**config.mk**
```make
export PLATFORM = ihp-sg13g2
export DESIGN_NAME = pipe_ctrl
export DESIGN_NICKNAME = d
export VERILOG_FILES = /design/src/rtl/pipe_ctrl_pkg.sv /design/src/rtl/pipe_ctrl_reg.sv /design/src/rtl/pipe_ctrl.sv
export SDC_FILE = /design/constraint.sdc
export NUM_CORES = 1
export LEC_CHECK = 0
export ABC_AREA = 1
export ABC_CLOCK_PERIOD_IN_PS = 800
export BUFFER_PORTS_ARGS = -buffer_cell sg13g2_buf_2
export CAP_MARGIN = 15
export CORE_AREA = 22 22 85 88
export DETAILED_ROUTE_END_ITERATION = 12
export DIE_AREA = 0 0 107 110
export PLACE_DENSITY_LB_ADDON = 0.1
export SETUP_SLACK_MARGIN = 0.02
export SYNTH_ARGS = -nofsm -noshare
export SYNTH_HDL_FRONTEND = slang
export SYNTH_SLANG_ARGS = --single-unit
```
**constraint.sdc**
```tcl
create_clock -name clk -period 0.8 [get_ports clk]
set_input_delay 0.04 -clock clk [delete_from_list [all_inputs] [get_ports clk]]
set_output_delay 0.04 -clock clk [all_outputs]
set_load 0.02 [all_outputs]
```
**src/rtl/pipe_ctrl_pkg.sv**
```systemverilog
// pipe_ctrl_pkg: shared encodings for the pipeline sequencer.
//   CTRL_Wire_Bus   : per-stage register control (Normal / Block / Flush)
//   pc_sel_t        : PC source select (SEQ / BRANCH / TRAP)
//   pctrl_state_e   : sequencer state (RUN / MEM_WAIT / TRAP)
package pipe_ctrl_pkg;

  typedef logic [1:0] CTRL_Wire_Bus;

  localparam CTRL_Wire_Bus CTRL_STATE_Normal = 2'b00;  // register loads
  localparam CTRL_Wire_Bus CTRL_STATE_Block  = 2'b01;  // register holds
  localparam CTRL_Wire_Bus CTRL_STATE_Flush  = 2'b10;  // register loads a bubble

  typedef logic [1:0] pc_sel_t;

  localparam pc_sel_t PC_SEL_SEQ    = 2'd0;
  localparam pc_sel_t PC_SEL_BRANCH = 2'd1;
  localparam pc_sel_t PC_SEL_TRAP   = 2'd2;

  typedef enum logic [1:0] {
    PCTRL_RUN      = 2'd0,
    PCTRL_MEM_WAIT = 2'd1,
    PCTRL_TRAP     = 2'd2
  } pctrl_state_e;

endpackage

```
**src/rtl/pipe_ctrl_reg.sv**
```systemverilog
// pipe_ctrl_reg: generic enabled register with asynchronous active-low clear.
// Ports:
//   i_clk   : clock, rising edge
//   i_rst_n : asynchronous active-low clear to ResetVal
//   i_wen   : load enable
//   i_d     : next value
//   o_q     : registered value
module pipe_ctrl_reg #(
  parameter int unsigned        Width    = 1,
  parameter logic [Width-1:0]   ResetVal = '0
) (
  input  logic             i_clk,
  input  logic             i_rst_n,
  input  logic             i_wen,
  input  logic [Width-1:0] i_d,
  output logic [Width-1:0] o_q
);

  logic [Width-1:0] r_q;

  always_ff @(posedge i_clk or negedge i_rst_n) begin
    if (!i_rst_n) begin
      r_q <= ResetVal;
    end else if (i_wen) begin
      r_q <= i_d;
    end
  end

  assign o_q = r_q;

endmodule

```
**src/rtl/pipe_ctrl.sv**
```systemverilog
// pipe_ctrl: central sequencer for the five-stage pipeline. Produces Normal/Block/Flush
// controls for the IF_ID, ID_EX, EX_MEM and MEM_WB registers plus PC write-enable and
// source select, resolving traps, data-memory stalls, branch redirects, load-use
// hazards and fetch-not-ready. Outputs are Mealy (state + current inputs).
// Ports:
//   clk, rst          : clock (rising edge), asynchronous active-low reset
//   if_ready_i        : fetch has a valid instruction
//   load_use_i        : ID depends on the load currently in EX
//   branch_taken_i    : EX resolved a taken branch/jump
//   mem_req_i/ack_i   : MEM holds a load/store / memory completes it this cycle
//   trap_i            : MEM raises an exception or interrupt
//   *_ctrl_o          : per-stage-register control
//   pc_wen_o/pc_sel_o : PC update enable and source select
//   mem_cancel_o      : abort the outstanding data access
//   busy_o            : controller is in MEM_WAIT or TRAP
module pipe_ctrl
  import pipe_ctrl_pkg::*;
#(
  parameter int unsigned TRAP_DRAIN = 2,  // legal range 1..7
  parameter int unsigned CNT_W      = 3
) (
  input  logic         clk,
  input  logic         rst,
  input  logic         if_ready_i,
  input  logic         load_use_i,
  input  logic         branch_taken_i,
  input  logic         mem_req_i,
  input  logic         mem_ack_i,
  input  logic         trap_i,
  output CTRL_Wire_Bus if_id_ctrl_o,
  output CTRL_Wire_Bus id_ex_ctrl_o,
  output CTRL_Wire_Bus ex_mem_ctrl_o,
  output CTRL_Wire_Bus mem_wb_ctrl_o,
  output logic         pc_wen_o,
  output pc_sel_t      pc_sel_o,
  output logic         mem_cancel_o,
  output logic         busy_o
);

  localparam logic [CNT_W-1:0] DrainLoad = CNT_W'(TRAP_DRAIN - 1);

  logic [1:0]       r_state_raw;
  logic [CNT_W-1:0] r_cnt;
  pctrl_state_e     w_state;
  pctrl_state_e     w_state_d;
  logic [CNT_W-1:0] w_cnt_d;

  // Front-end hazard resolution (branch > load-use > fetch), shared by RUN and the
  // MEM_WAIT ack cycle.
  CTRL_Wire_Bus w_fe_if_id;
  CTRL_Wire_Bus w_fe_id_ex;
  logic         w_fe_pc_wen;
  pc_sel_t      w_fe_pc_sel;

  pipe_ctrl_reg #(
    .Width    (2),
    .ResetVal (PCTRL_RUN)
  ) u_state_reg (
    .i_clk   (clk),
    .i_rst_n (rst),
    .i_wen   (1'b1),
    .i_d     (w_state_d),
    .o_q     (r_state_raw)
  );

  pipe_ctrl_reg #(
    .Width    (CNT_W),
    .ResetVal ('0)
  ) u_cnt_reg (
    .i_clk   (clk),
    .i_rst_n (rst),
    .i_wen   (1'b1),
    .i_d     (w_cnt_d),
    .o_q     (r_cnt)
  );

  assign w_state = pctrl_state_e'(r_state_raw);

  always_comb begin
    w_fe_if_id  = CTRL_STATE_Normal;
    w_fe_id_ex  = CTRL_STATE_Normal;
    w_fe_pc_wen = 1'b1;
    w_fe_pc_sel = PC_SEL_SEQ;
    if (branch_taken_i) begin
      w_fe_if_id  = CTRL_STATE_Flush;
      w_fe_id_ex  = CTRL_STATE_Flush;
      w_fe_pc_sel = PC_SEL_BRANCH;
    end else if (load_use_i) begin
      w_fe_if_id  = CTRL_STATE_Block;
      w_fe_id_ex  = CTRL_STATE_Flush;
      w_fe_pc_wen = 1'b0;
    end else if (!if_ready_i) begin
      w_fe_if_id  = CTRL_STATE_Flush;
      w_fe_pc_wen = 1'b0;
    end
  end

  always_comb begin
    if_id_ctrl_o  = CTRL_STATE_Normal;
    id_ex_ctrl_o  = CTRL_STATE_Normal;
    ex_mem_ctrl_o = CTRL_STATE_Normal;
    mem_wb_ctrl_o = CTRL_STATE_Normal;
    pc_wen_o      = 1'b1;
    pc_sel_o      = PC_SEL_SEQ;
    mem_cancel_o  = 1'b0;
    w_state_d     = w_state;
    w_cnt_d       = r_cnt;

    unique case (w_state)
      PCTRL_RUN, PCTRL_MEM_WAIT: begin
        if (trap_i) begin
          if_id_ctrl_o  = CTRL_STATE_Flush;
          id_ex_ctrl_o  = CTRL_STATE_Flush;
          ex_mem_ctrl_o = CTRL_STATE_Flush;
          mem_wb_ctrl_o = CTRL_STATE_Flush;
          pc_wen_o      = 1'b0;
          mem_cancel_o  = (w_state == PCTRL_MEM_WAIT);
          w_cnt_d       = DrainLoad;
          w_state_d     = PCTRL_TRAP;
        end else if ((w_state == PCTRL_RUN) ? (mem_req_i && !mem_ack_i) : !mem_ack_i) begin
          // Hold the upper pipe; MEM_WB takes a bubble so the stalled op is not
          // written back once per wait cycle.
          if_id_ctrl_o  = CTRL_STATE_Block;
          id_ex_ctrl_o  = CTRL_STATE_Block;
          ex_mem_ctrl_o = CTRL_STATE_Block;
          mem_wb_ctrl_o = CTRL_STATE_Flush;
          pc_wen_o      = 1'b0;
          w_state_d     = PCTRL_MEM_WAIT;
        end else begin
          if_id_ctrl_o = w_fe_if_id;
          id_ex_ctrl_o = w_fe_id_ex;
          pc_wen_o     = w_fe_pc_wen;
          pc_sel_o     = w_fe_pc_sel;
          w_state_d    = PCTRL_RUN;
        end
      end
      PCTRL_TRAP: begin
        if_id_ctrl_o  = CTRL_STATE_Flush;
        id_ex_ctrl_o  = CTRL_STATE_Flush;
        ex_mem_ctrl_o = CTRL_STATE_Flush;
        mem_wb_ctrl_o = CTRL_STATE_Flush;
        pc_wen_o      = 1'b0;
        if (r_cnt != '0) begin
          w_cnt_d = r_cnt - CNT_W'(1);
        end else begin
          pc_wen_o  = 1'b1;
          pc_sel_o  = PC_SEL_TRAP;
          w_state_d = PCTRL_RUN;
        end
      end
      default: begin
        w_state_d = PCTRL_RUN;
      end
    endcase

    // Reset forces a quiescent pipe regardless of inputs.
    if (!rst) begin
      if_id_ctrl_o  = CTRL_STATE_Flush;
      id_ex_ctrl_o  = CTRL_STATE_Flush;
      ex_mem_ctrl_o = CTRL_STATE_Flush;
      mem_wb_ctrl_o = CTRL_STATE_Flush;
      pc_wen_o      = 1'b0;
      pc_sel_o      = PC_SEL_SEQ;
      mem_cancel_o  = 1'b0;
    end
  end

  assign busy_o = (w_state != PCTRL_RUN);

endmodule
```
==> flow_metrics.py, run 1 <==
metrics = {
    "outcome": {
        "status": "complete, but fails checks",
        "violations": "setup timing",
    },
    "timing": {
        "setup_slack_ns": -0.07293,
        "drv_slew": 0,
        "fmax_mhz": 1146,
        "fin_crit_sh_pct": 109.1,
        "fin_skew_ns": 0.001774,
        "setup_violations": 12,
        "fin_setup_tns_ns": -0.6293,
        "relSlewSlack_pct": 93.24,
        "finalHoldViolCount": 0,
        "worstMarginPinSlew_ns": 0.1695,
        "drv_fanout": 0,
        "rsz0062_at_grt": "yes",
        "final.min_clock_period_ns": 0.8729,
    },
    "place": {
        "numPortBuffers": 19,
        "dp_hpwl_um": 1613,
        "placed_cell_area_sq_um": 918.1,
        "gp_congestion": 0.4729,
    },
    "routing": {
        "dr.pass1.iters": 4,
        "viasPerCell": 4.589,
        "drt_iter0_drc": 11,
        "vias": 436,
        "wl_per_cell_um": 19.66,
        "drc_errors": 0,
        "postRouteAntennaNets": 0,
        "wl_um": 1868,
    },
    "cts": {
        "max-clock-path-buffers": 2,
        "clk_pin_slew_ns": 0.04,
        "holdBufCountCts": 0,
        "tritoncts": "done",
        "clk_latency_ns": 0.14,
        "cts.sinks": 5,
        "cts_inserted_buffers": 3,
        "cts_htree_levels": 1,
        "root_buffer": "buf_2",
    },
    "die": {
        "rows": 17,
        "core_area_sq_mm": 0.004041,
        "start_util_pct": 17.47,
        "die_height_um": 110,
        "dieArea_sq_mm": 0.01177,
        "ios": 21,
        "die_w_um": 107,
        "taps": 0,
    },
    "logic_synthesis": {
        "synth_top_area_share_pct": 34.70,
        "syn_area_sq_um": 705.8,
        "seq_area_frac_synth_pct": 34.70,
        "ys_types": 16,
        "yosysWarnings": 1,
        "avgSynthCellArea_sq_um": 11.38,
        "ys_top_cells_by_area": "dfrbpq_1, nand2_1, inv_1, a21oi_1, nand3_1",
        "synth_nets": 70,
        "synthCells": 62,
        "ys_ff_latch": 5,
        "yosys.area.top_type": "dfrbpq_1",
    },
    "worst_setup_path": {
        "crit_path_end_kind": "output port",
        "cp.required_ns": 0.76,
        "worstSetupPathType": "reg2out",
        "path_cells": "nor2_2 -> a21oi_2 -> buf_2 -> o21ai_1 -> buf_2",
        "crit_fanout": 4,
        "start_kind": "flip-flop",
        "cp.arrival_ns": 0.83,
        "slowest_stage": "dfrbpq_2",
        "critical-path-max-stage-delay_ns": 0.22,
        "cp_common_cell": "buf_2",
    },
    "power_and_ir_drop": {
        "ir_drop_uv": 8573,
        "p_leak_nw": 184.3,
        "finalPower_mw": 1.482,
        "p_per_area_mw_per_mm2": 1375,
    },
    "flow_run": {
        "drv_cap": 0,
    },
    "global_routing": {
        "grt_overflow_total": 0,
        "grt_max_degree": 6,
        "grt_use_total_pct": 2.318,
        "grt_pass1_wl_um": 2937,
        "antenna_found_initial": 0,
        "first_global_vias": 507,
    },
    "layout": {
        "antenna_cells": 0,
        "layout_common_cells": "buf_2, inv_1, nand2_2",
        "final_net_count": 104,
        "final_common_cell": "buf_2",
        "layout-drive-gt1-share_pct": 53.68,
        "fin_util_pct": 26.67,
        "final_area_sq_mm": 0.001078,
        "area_growth_pct": 52.70,
    },
    "min_path": {
        "hp-class": "in2reg",
    },
}
-- kinds of logic (layout without fill, tap and decap cells) --
| kind of cell | Yosys count | count (layout) | synth area share [%] |
|---|---|---|---|
| and+or+nand+nor | 34 | 34 | 40.87 |
| other | 1 | 1 | 1.028 |
| buffers and inverters | 14 | 47 | 13.11 |
| AOI/OAI and AO/OA | 8 | 8 | 10.28 |
| DFF | 5 | 5 | 34.70 |
-- final timing paths --
path | startpoint | endpoint | slack, ns | cells past startpoint
min in group asynchronous | rst | u_state_reg.o_q[1] | 0.09 | 1
min reg2reg | u_cnt_reg.o_q[2] | u_cnt_reg.o_q[2] | 0.29 | 2
max | u_state_reg.o_q[1] | id_ex_ctrl_o[1] | -0.07 | 5
min | trap_i | u_state_reg.o_q[0] | 0.03 | 2
max in group asynchronous | rst | u_cnt_reg.o_q[1] | 0.54 | 2
max reg2reg | u_state_reg.o_q[1] | u_cnt_reg.o_q[1] | -0.02 | 8
-- cell usage after synthesis --
cell type / number
nand2_1: 13
nand2_2: 2
inv_1: 11
o21ai_1: 3
nand2b_1: 1
buf_1: 2
inv_8: 1
and3_1: 1
tielo: 1
nor3_1: 3
dfrbpq_1: 5
nand3_1: 5
nor2_2: 3
nor2b_1: 1
a21oi_1: 5
nor2_1: 5
-- power breakdown --
part	internal, mW	switching (mW)
logic	0.365	0.456
clock network	0.0772	0.0643
registers	0.453	0.0656
-- per-stage QoR --
stage | hold WS [ns] | cells | worst slack, ns
global placement | 0.1750 | 86 | -0.0003930
CTS | 0.02606 | 92 | -0.08354
floorplan | 0.09585 | 62 | 0.03886
detailed placement | 0.1826 | 86 | -0.0004336
finish | 0.02744 | 95 | -0.07293
global route | 0.01627 | 95 | -0.1612
-- cell type report --
class	instances	area [sq um]
Sequential cell	5	248.6
Multi-Input combinational cell	42	419.1
Fill cell	315	2963
Tie cell	1	7.258
Inverter	12	85.28
Clock inverter	1	5.443
Clock buffer	3	27.22
Timing Repair Buffer	31	284.9
-- state kept, by name (all words and copies together), names as in the netlist --
register and flops:
u_cnt_reg.o_q 3, u_state_reg.o_q 2
-- metal layers --
layer   wire, um  track usage, %  part of all wire (%)  vias to the layer above
Metal1         -               -                     -                      258
Metal2       898           4.575                    48                      176
Metal3       964           4.650                    52                        2
Metal4         6               0                  0.32                        0
Metal5         0               0                     0                        -
-- repair_timing --
item                       CTS  global route
setup endpoints to repair   14            14
resized for setup            9            14
setup buffers                3             5
pin swaps                    3             5
-- worst max-delay path, delay by kind of cell, from the launching register on --
| kind | cells | cell delay (ns) |
|---|---|---|
| buf+inv | 2 | 0.21 |
| flops | 1 | 0.22 |
| simple gates | 1 | 0.09 |
| compound gates | 2 | 0.17 |
Power figures use the tool's default switching activity.
==> inputs of run 2 (changes only) <==
--- a/config.mk
+++ b/config.mk
@@ -5,8 +5,8 @@
 export SDC_FILE = /design/constraint.sdc
 export NUM_CORES = 1
 export LEC_CHECK = 0
-export ABC_AREA = 1
-export ABC_CLOCK_PERIOD_IN_PS = 800
+export ABC_AREA = 0
+export ABC_CLOCK_PERIOD_IN_PS = 1000
 export BUFFER_PORTS_ARGS = -buffer_cell sg13g2_buf_2
 export CAP_MARGIN = 15
 export CORE_AREA = 22 22 85 88
==> constraint.sdc (replaced) <==
create_clock -name clk -period 1 [get_ports clk]
set_input_delay 0.05 -clock clk [delete_from_list [all_inputs] [get_ports clk]]
set_output_delay 0.05 -clock clk [all_outputs]
set_load 0.02 [all_outputs]
==> flow_metrics.py, run 2 <==
metrics = {
    "min_path": {
        "hp-class": "in2reg",
        "hold_depth": 2,
        "min_to": "u_state_reg.o_q[0]",
        "hp-start": "trap_i",
    },
    "power_and_ir_drop": {
        "ir_drop_uv": 2777,
        "p_switching_mw": 0.3282,
        "pwr-share-clk_pct": 12.4,
        "p_per_area_mw_per_mm2": 938.0,
        "intPower_mw": 0.5838,
        "finalPower_mw": 0.9122,
        "pwr-share-seq_pct": 41.0,
        "p_leak_nw": 191.4,
        "swShare_pct": 35.98,
        "combPwrFrac_pct": 46.6,
    },
    "worst_setup_path": {
        "crit_family": "simple AND/OR/NAND/NOR gates",
        "path_buf_inv": 1,
        "slowest_stage": "dfrbpq_2",
        "cp.arrival_ns": 0.88,
        "path_cells": "or2_1 -> o21ai_1 -> and3_1 -> buf_2",
        "crit_fanout": 6,
        "r2r_setup_slack_ns": 0.24,
        "crit_path_end_kind": "output port",
        "cp.required_ns": 0.95,
        "worstSetupPathType": "reg2out",
        "r2r-start": "u_cnt_reg.o_q[0]",
        "r2r_end": "u_cnt_reg.o_q[0]",
        "worstSetupPathDepth": 4,
        "start_kind": "flip-flop",
        "r2r_cells": 4,
        "critical-path-max-stage-delay_ns": 0.21,
    },
    "logic_synthesis": {
        "synth-simple-area-share_pct": 35.12,
        "synth_top_area_share_pct": 32.93,
        "ys_types": 21,
        "avgSynthCellArea_sq_um": 12.20,
        "yosys.area.top_type": "dfrbpq_1",
        "synth-compound-area-share_pct": 18.29,
        "synth.area.mux_share_pct": 2.439,
        "synth_nets": 69,
        "syn_area_sq_um": 743.9,
        "seq_area_frac_synth_pct": 32.93,
        "synth-main-ff-cell": "dfrbpq_1",
        "synth_comb_area_leader": "simple AND/OR/NAND/NOR gates",
        "synthCells": 61,
        "synth.most_common_cell": "o21ai_1",
        "yosys-top-cells-count": "o21ai_1, inv_1, nand2_1",
        "synth_xor_area_share_pct": 0,
        "ys_ff_latch": 5,
        "yosysWarnings": 1,
        "ys_top_cells_by_area": "dfrbpq_1, o21ai_1, nand2_1, nor3_1, nor2_1",
    },
    "place": {
        "gp_congestion": 0.5037,
        "dp_hpwl_um": 1691,
        "numPortBuffers": 19,
    },
    "timing": {
        "fin_skew_ns": 0.004771,
        "worstMarginPinSlew_ns": 0.1462,
        "rsz0062_at_grt": "yes",
        "relSlewSlack_pct": 94.17,
        "fmax_mhz": 1077,
        "fin_crit_sh_pct": 92.82,
        "drv_slew": 0,
        "final.min_clock_period_ns": 0.9282,
        "finalHoldViolCount": 0,
        "drv_fanout": 0,
        "setup_violations": 0,
    },
    "global_routing": {
        "grt_pass1_wl_um": 2959,
        "antenna_found_initial": 0,
        "first_global_vias": 467,
        "grt_use_total_pct": 2.444,
        "globalRoutemetal4Util_pct": 0,
        "grtUsagemetal2_pct": 5.719,
        "grt_max_degree": 8,
        "busiest_layer": "Metal2",
        "grt_util_metal3_pct": 4.204,
        "grt_overflow_total": 0,
    },
    "cts": {
        "root_buffer": "buf_2",
        "cts_htree_levels": 1,
        "cts.sinks": 5,
        "max-clock-path-buffers": 2,
        "holdBufCountCts": 0,
        "clk_pin_slew_ns": 0.04,
        "cts_inserted_buffers": 3,
        "clk_latency_ns": 0.14,
        "tritoncts": "done",
    },
    "flow_run": {
        "drv_cap": 0,
    },
    "routing": {
        "wl_um": 1993,
        "drc_errors": 0,
        "drt_iter0_drc": 13,
        "dr.pass1.iters": 4,
        "viasPerCell": 5.170,
        "vias": 455,
        "wl_per_cell_um": 22.65,
        "postRouteAntennaNets": 0,
    },
    "layout": {
        "multi_input_area_sq_um": 420.9,
        "largest_reg_flops": 3,
        "final_net_count": 97,
        "regArea_sq_um": 248.6,
        "fin_util_pct": 24.07,
        "antenna_cells": 0,
        "layout_common_cells": "buf_2, inv_1, o21ai_1",
        "final_common_cell": "buf_2",
        "layout-drive-gt1-share_pct": 31.82,
        "area_growth_pct": 30.73,
        "nFillCells": 308,
    },
    "die": {
        "ios": 21,
        "rows": 17,
        "die_height_um": 110,
        "start_util_pct": 18.41,
        "core_area_sq_mm": 0.004041,
        "taps": 0,
        "dieArea_sq_mm": 0.01177,
        "die_w_um": 107,
    },
    "outcome": {
        "status": "completed",
    },
}
[run 2: cell types whose count changed after synthesis, sizes merged, moves of 3 or more]
cell,delta
nand2,-8
inv,-5
nand3,-5
nand2b,+3
o21ai,+5
[run 2: how the worst max path moves through the flow]
stage                       startpoint         endpoint  slack (ns)
CTS                 u_state_reg.o_q[0]      pc_sel_o[0]        0.02
finish              u_state_reg.o_q[0]      pc_sel_o[0]        0.07
global route        u_state_reg.o_q[0]      pc_sel_o[0]      -0.003
global placement    u_state_reg.o_q[0]      pc_sel_o[0]        0.17
detailed placement  u_state_reg.o_q[0]      pc_sel_o[0]        0.18
floorplan           u_state_reg.o_q[0]  id_ex_ctrl_o[0]        0.20
[run 2: cell families after synthesis]
logic type | after synthesis
AO/OA/AOI/OAI | 14
buffers and inverters | 10
flip-flops | 5
multiplexers | 1
other | 1
AND/OR/NAND/NOR | 30
[run 2: final cells by class]
type                       count  share of cell area, %
multi-input combinational     45                  43.28
sequential                     5                  25.56
timing repair buffer          26                  23.13
inverter                       7                  3.918
clock buffer                   3                  2.799
tie                            1                 0.7463
clock inverter                 1                 0.5597
[run 2: layer usage]
metal	vias to the layer above	routed length (um)
Metal3	4	877
Metal2	198	1092
Metal4	0	23
Metal5	-	0
Metal1	253	-
[run 2: timing repair]
action / in CTS / in global routing
setup buffers: 0 / 5
pin swaps: 1 / 6
resized for setup: 1 / 3
setup endpoints to repair: 1 / 6
[run 2: worst register-to-register path, stage by stage, from the launching register on]
cell      delay, ns
dfrbpq_1       0.23
or3_1          0.19
buf_1          0.09
a21oi_1        0.07
o21ai_1        0.06
[run 2: power groups by stage]
| stage | logic (mW) | registers, mW | clock network [mW] |
|---|---|---|---|
| after floorplan | 0.315 | 0.356 | 0 |
| after global placement | 0.412 | 0.373 | 0 |
| after detailed placement | 0.407 | 0.373 | 0 |
| after CTS | 0.410 | 0.370 | 0.116 |
| after global routing | 0.470 | 0.378 | 0.125 |
| final | 0.425 | 0.374 | 0.113 |
[run 2: per-stage QoR]
stage	TNS [ns]	worst slack, ns	instances	area [sq um]	hold slack (ns)
detailed placement	0	0.1759	79	892.7	0.2130
global placement	0	0.1679	79	892.7	0.2158
finish	0	0.07179	88	972.5	0.06709
floorplan	0	0.2033	61	743.9	0.1081
global route	-0.002648	-0.002648	88	972.5	0.07263
CTS	0	0.02368	83	927.2	0.05535
==> inputs of run 3 (changes only) <==
--- a/config.mk
+++ b/config.mk
@@ -6,7 +6,7 @@
 export NUM_CORES = 1
 export LEC_CHECK = 0
 export ABC_AREA = 0
-export ABC_CLOCK_PERIOD_IN_PS = 1000
+export ABC_CLOCK_PERIOD_IN_PS = 1100
 export BUFFER_PORTS_ARGS = -buffer_cell sg13g2_buf_2
 export CAP_MARGIN = 15
 export CORE_AREA = 22 22 85 88
==> constraint.sdc (replaced) <==
create_clock -name clk -period 1.1 [get_ports clk]
set_input_delay 0.055 -clock clk [delete_from_list [all_inputs] [get_ports clk]]
set_output_delay 0.055 -clock clk [all_outputs]
set_load 0.02 [all_outputs]
==> flow_metrics.py, run 3 (same netlist as run 2, synthesis figures left out) <==
metrics = {
    "global_routing": {
        "grt_use_total_pct": 2.426,
        "antenna_found_initial": 0,
        "first_global_vias": 467,
        "grt_pass1_wl_um": 2944,
        "grt_max_degree": 8,
        "grt_overflow_total": 0,
    },
    "timing": {
        "finalHoldViolCount": 0,
        "setup_violations": 0,
        "setup_slack_ns": 0.1129,
        "worstMarginPinSlew_ns": 0.1445,
        "fin_setup_tns_ns": 0,
        "rsz0062_at_grt": "no",
        "relSlewSlack_pct": 94.24,
        "drv_slew": 0,
        "fmax_mhz": 1013,
        "fin_skew_ns": 0.0006782,
        "fin_crit_sh_pct": 89.73,
        "drv_fanout": 0,
        "whs_ns": 0.06853,
        "final.min_clock_period_ns": 0.9871,
    },
    "die": {
        "core_area_sq_mm": 0.004041,
        "ios": 21,
        "start_util_pct": 18.41,
        "taps": 0,
        "die_w_um": 107,
        "rows": 17,
        "dieArea_sq_mm": 0.01177,
        "die_height_um": 110,
    },
    "layout": {
        "final_net_count": 92,
        "final_area_sq_um": 925.3,
        "antenna_cells": 0,
        "fin_cells": 83,
        "layout-drive-gt1-share_pct": 28.92,
        "area_growth_pct": 24.39,
        "nFillCells": 311,
        "fin_util_pct": 22.90,
        "final_common_cell": "buf_2",
        "largest_reg_flops": 3,
        "layout_common_cells": "buf_2, inv_1, o21ai_1",
    },
    "worst_setup_path": {
        "cp.required_ns": 1.04,
        "start_kind": "flip-flop",
        "r2r_setup_slack_ns": 0.40,
        "critical-path-max-stage-delay_ns": 0.23,
        "cp.arrival_ns": 0.93,
        "crit_fanout": 6,
        "slowest_stage": "dfrbpq_1",
        "crit_path_end_kind": "output port",
        "worstSetupPathType": "reg2out",
        "path_cells": "or2_1 -> o21ai_1 -> and3_1 -> buf_2",
    },
    "outcome": {
        "status": "completed",
    },
    "cts": {
        "cts.sinks": 5,
        "cts-resized-gates": 0,
        "root_buffer": "buf_2",
        "cts_inserted_buffers": 3,
        "clk_pin_slew_ns": 0.04,
        "tritoncts": "done",
        "cts_setup_buffers": 0,
        "clk_latency_ns": 0.14,
        "holdBufCountCts": 0,
        "cts_htree_levels": 1,
        "max-clock-path-buffers": 2,
    },
    "routing": {
        "postRouteAntennaNets": 0,
        "drt_iter0_drc": 12,
        "wl_metal3_um": 785,
        "wl_per_cell_um": 23.22,
        "maxUsedRoutingLayer": "Metal4",
        "viasPerCell": 5.181,
        "vias": 430,
        "wl_um": 1927,
        "wl_metal4_um": 2,
        "routedLengthmetal2_um": 1138,
        "drc_errors": 0,
        "dr.pass1.iters": 3,
    },
    "power_and_ir_drop": {
        "swShare_pct": 36.26,
        "pwr-share-seq_pct": 41.6,
        "ir_drop_uv": 3947,
        "finalPower_mw": 0.7985,
        "intPower_mw": 0.5088,
        "p_leak_nw": 193.3,
        "p_per_area_mw_per_mm2": 862.9,
        "pwr-share-clk_pct": 12.7,
        "combPwrFrac_pct": 45.7,
        "p_switching_mw": 0.2895,
    },
    "place": {
        "post-place-ws_ns": 0.2628,
        "numPortBuffers": 19,
        "gp_congestion": 0.5069,
        "dp_hpwl_um": 1649,
        "placed_cell_area_sq_um": 892.7,
        "dp_cells": 79,
    },
    "min_path": {
        "hp-class": "in2reg",
    },
    "flow_run": {
        "drv_cap": 0,
    },
}
## run 3: changes by cell type in the layout (fill, tap and decap cells not counted), sizes merged
cell / delta
buf: -5
## run 3: final timing paths
check | endpoint | from | depth (start not counted)
hold reg to reg | u_cnt_reg.o_q[2] | u_cnt_reg.o_q[2] | 2
setup / recovery | pc_sel_o[0] | u_state_reg.o_q[0] | 4
max in group asynchronous | u_cnt_reg.o_q[2] | rst | 2
setup reg to reg | u_cnt_reg.o_q[1] | u_state_reg.o_q[0] | 3
hold / removal | u_state_reg.o_q[0] | trap_i | 2
min in group asynchronous | u_state_reg.o_q[0] | rst | 1
## run 3: critical path, delay by kind of cell (launching register included)
| family | cells | cell delay, ns |
|---|---|---|
| DFF | 1 | 0.23 |
| buffers and inverters | 1 | 0.10 |
| AOI/OAI and AO/OA | 1 | 0.15 |
| and+or+nand+nor | 2 | 0.31 |
## run 3: metal layers
| layer | global-route usage [%] | vias up |
|---|---|---|
| Metal1 | - | 245 |
| Metal2 | 6.373 | 183 |
| Metal3 | 3.631 | 2 |
| Metal4 | 0 | 0 |
| Metal5 | 0 | - |
## run 3: power by group through the flow
| stage | sequential (mW) | clock [mW] | combinational, mW |
|---|---|---|---|
| global route | 0.342 | 0.113 | 0.399 |
| detailed placement | 0.336 | 0 | 0.374 |
| CTS | 0.333 | 0.104 | 0.374 |
| finish | 0.332 | 0.101 | 0.365 |
| floorplan | 0.323 | 0 | 0.286 |
| global placement | 0.336 | 0 | 0.377 |
## run 3: final cells by class
class / count / area (sq um) / share of cell area, %
Tie cell: 1 / 7.258 / 0.7843
Multi-Input combinational cell: 45 / 415.5 / 44.90
Timing Repair Buffer: 21 / 186.9 / 20.20
Inverter: 7 / 38.10 / 4.118
Clock inverter: 1 / 5.443 / 0.5882
Sequential cell: 5 / 244.9 / 26.47
Clock buffer: 3 / 27.22 / 2.941
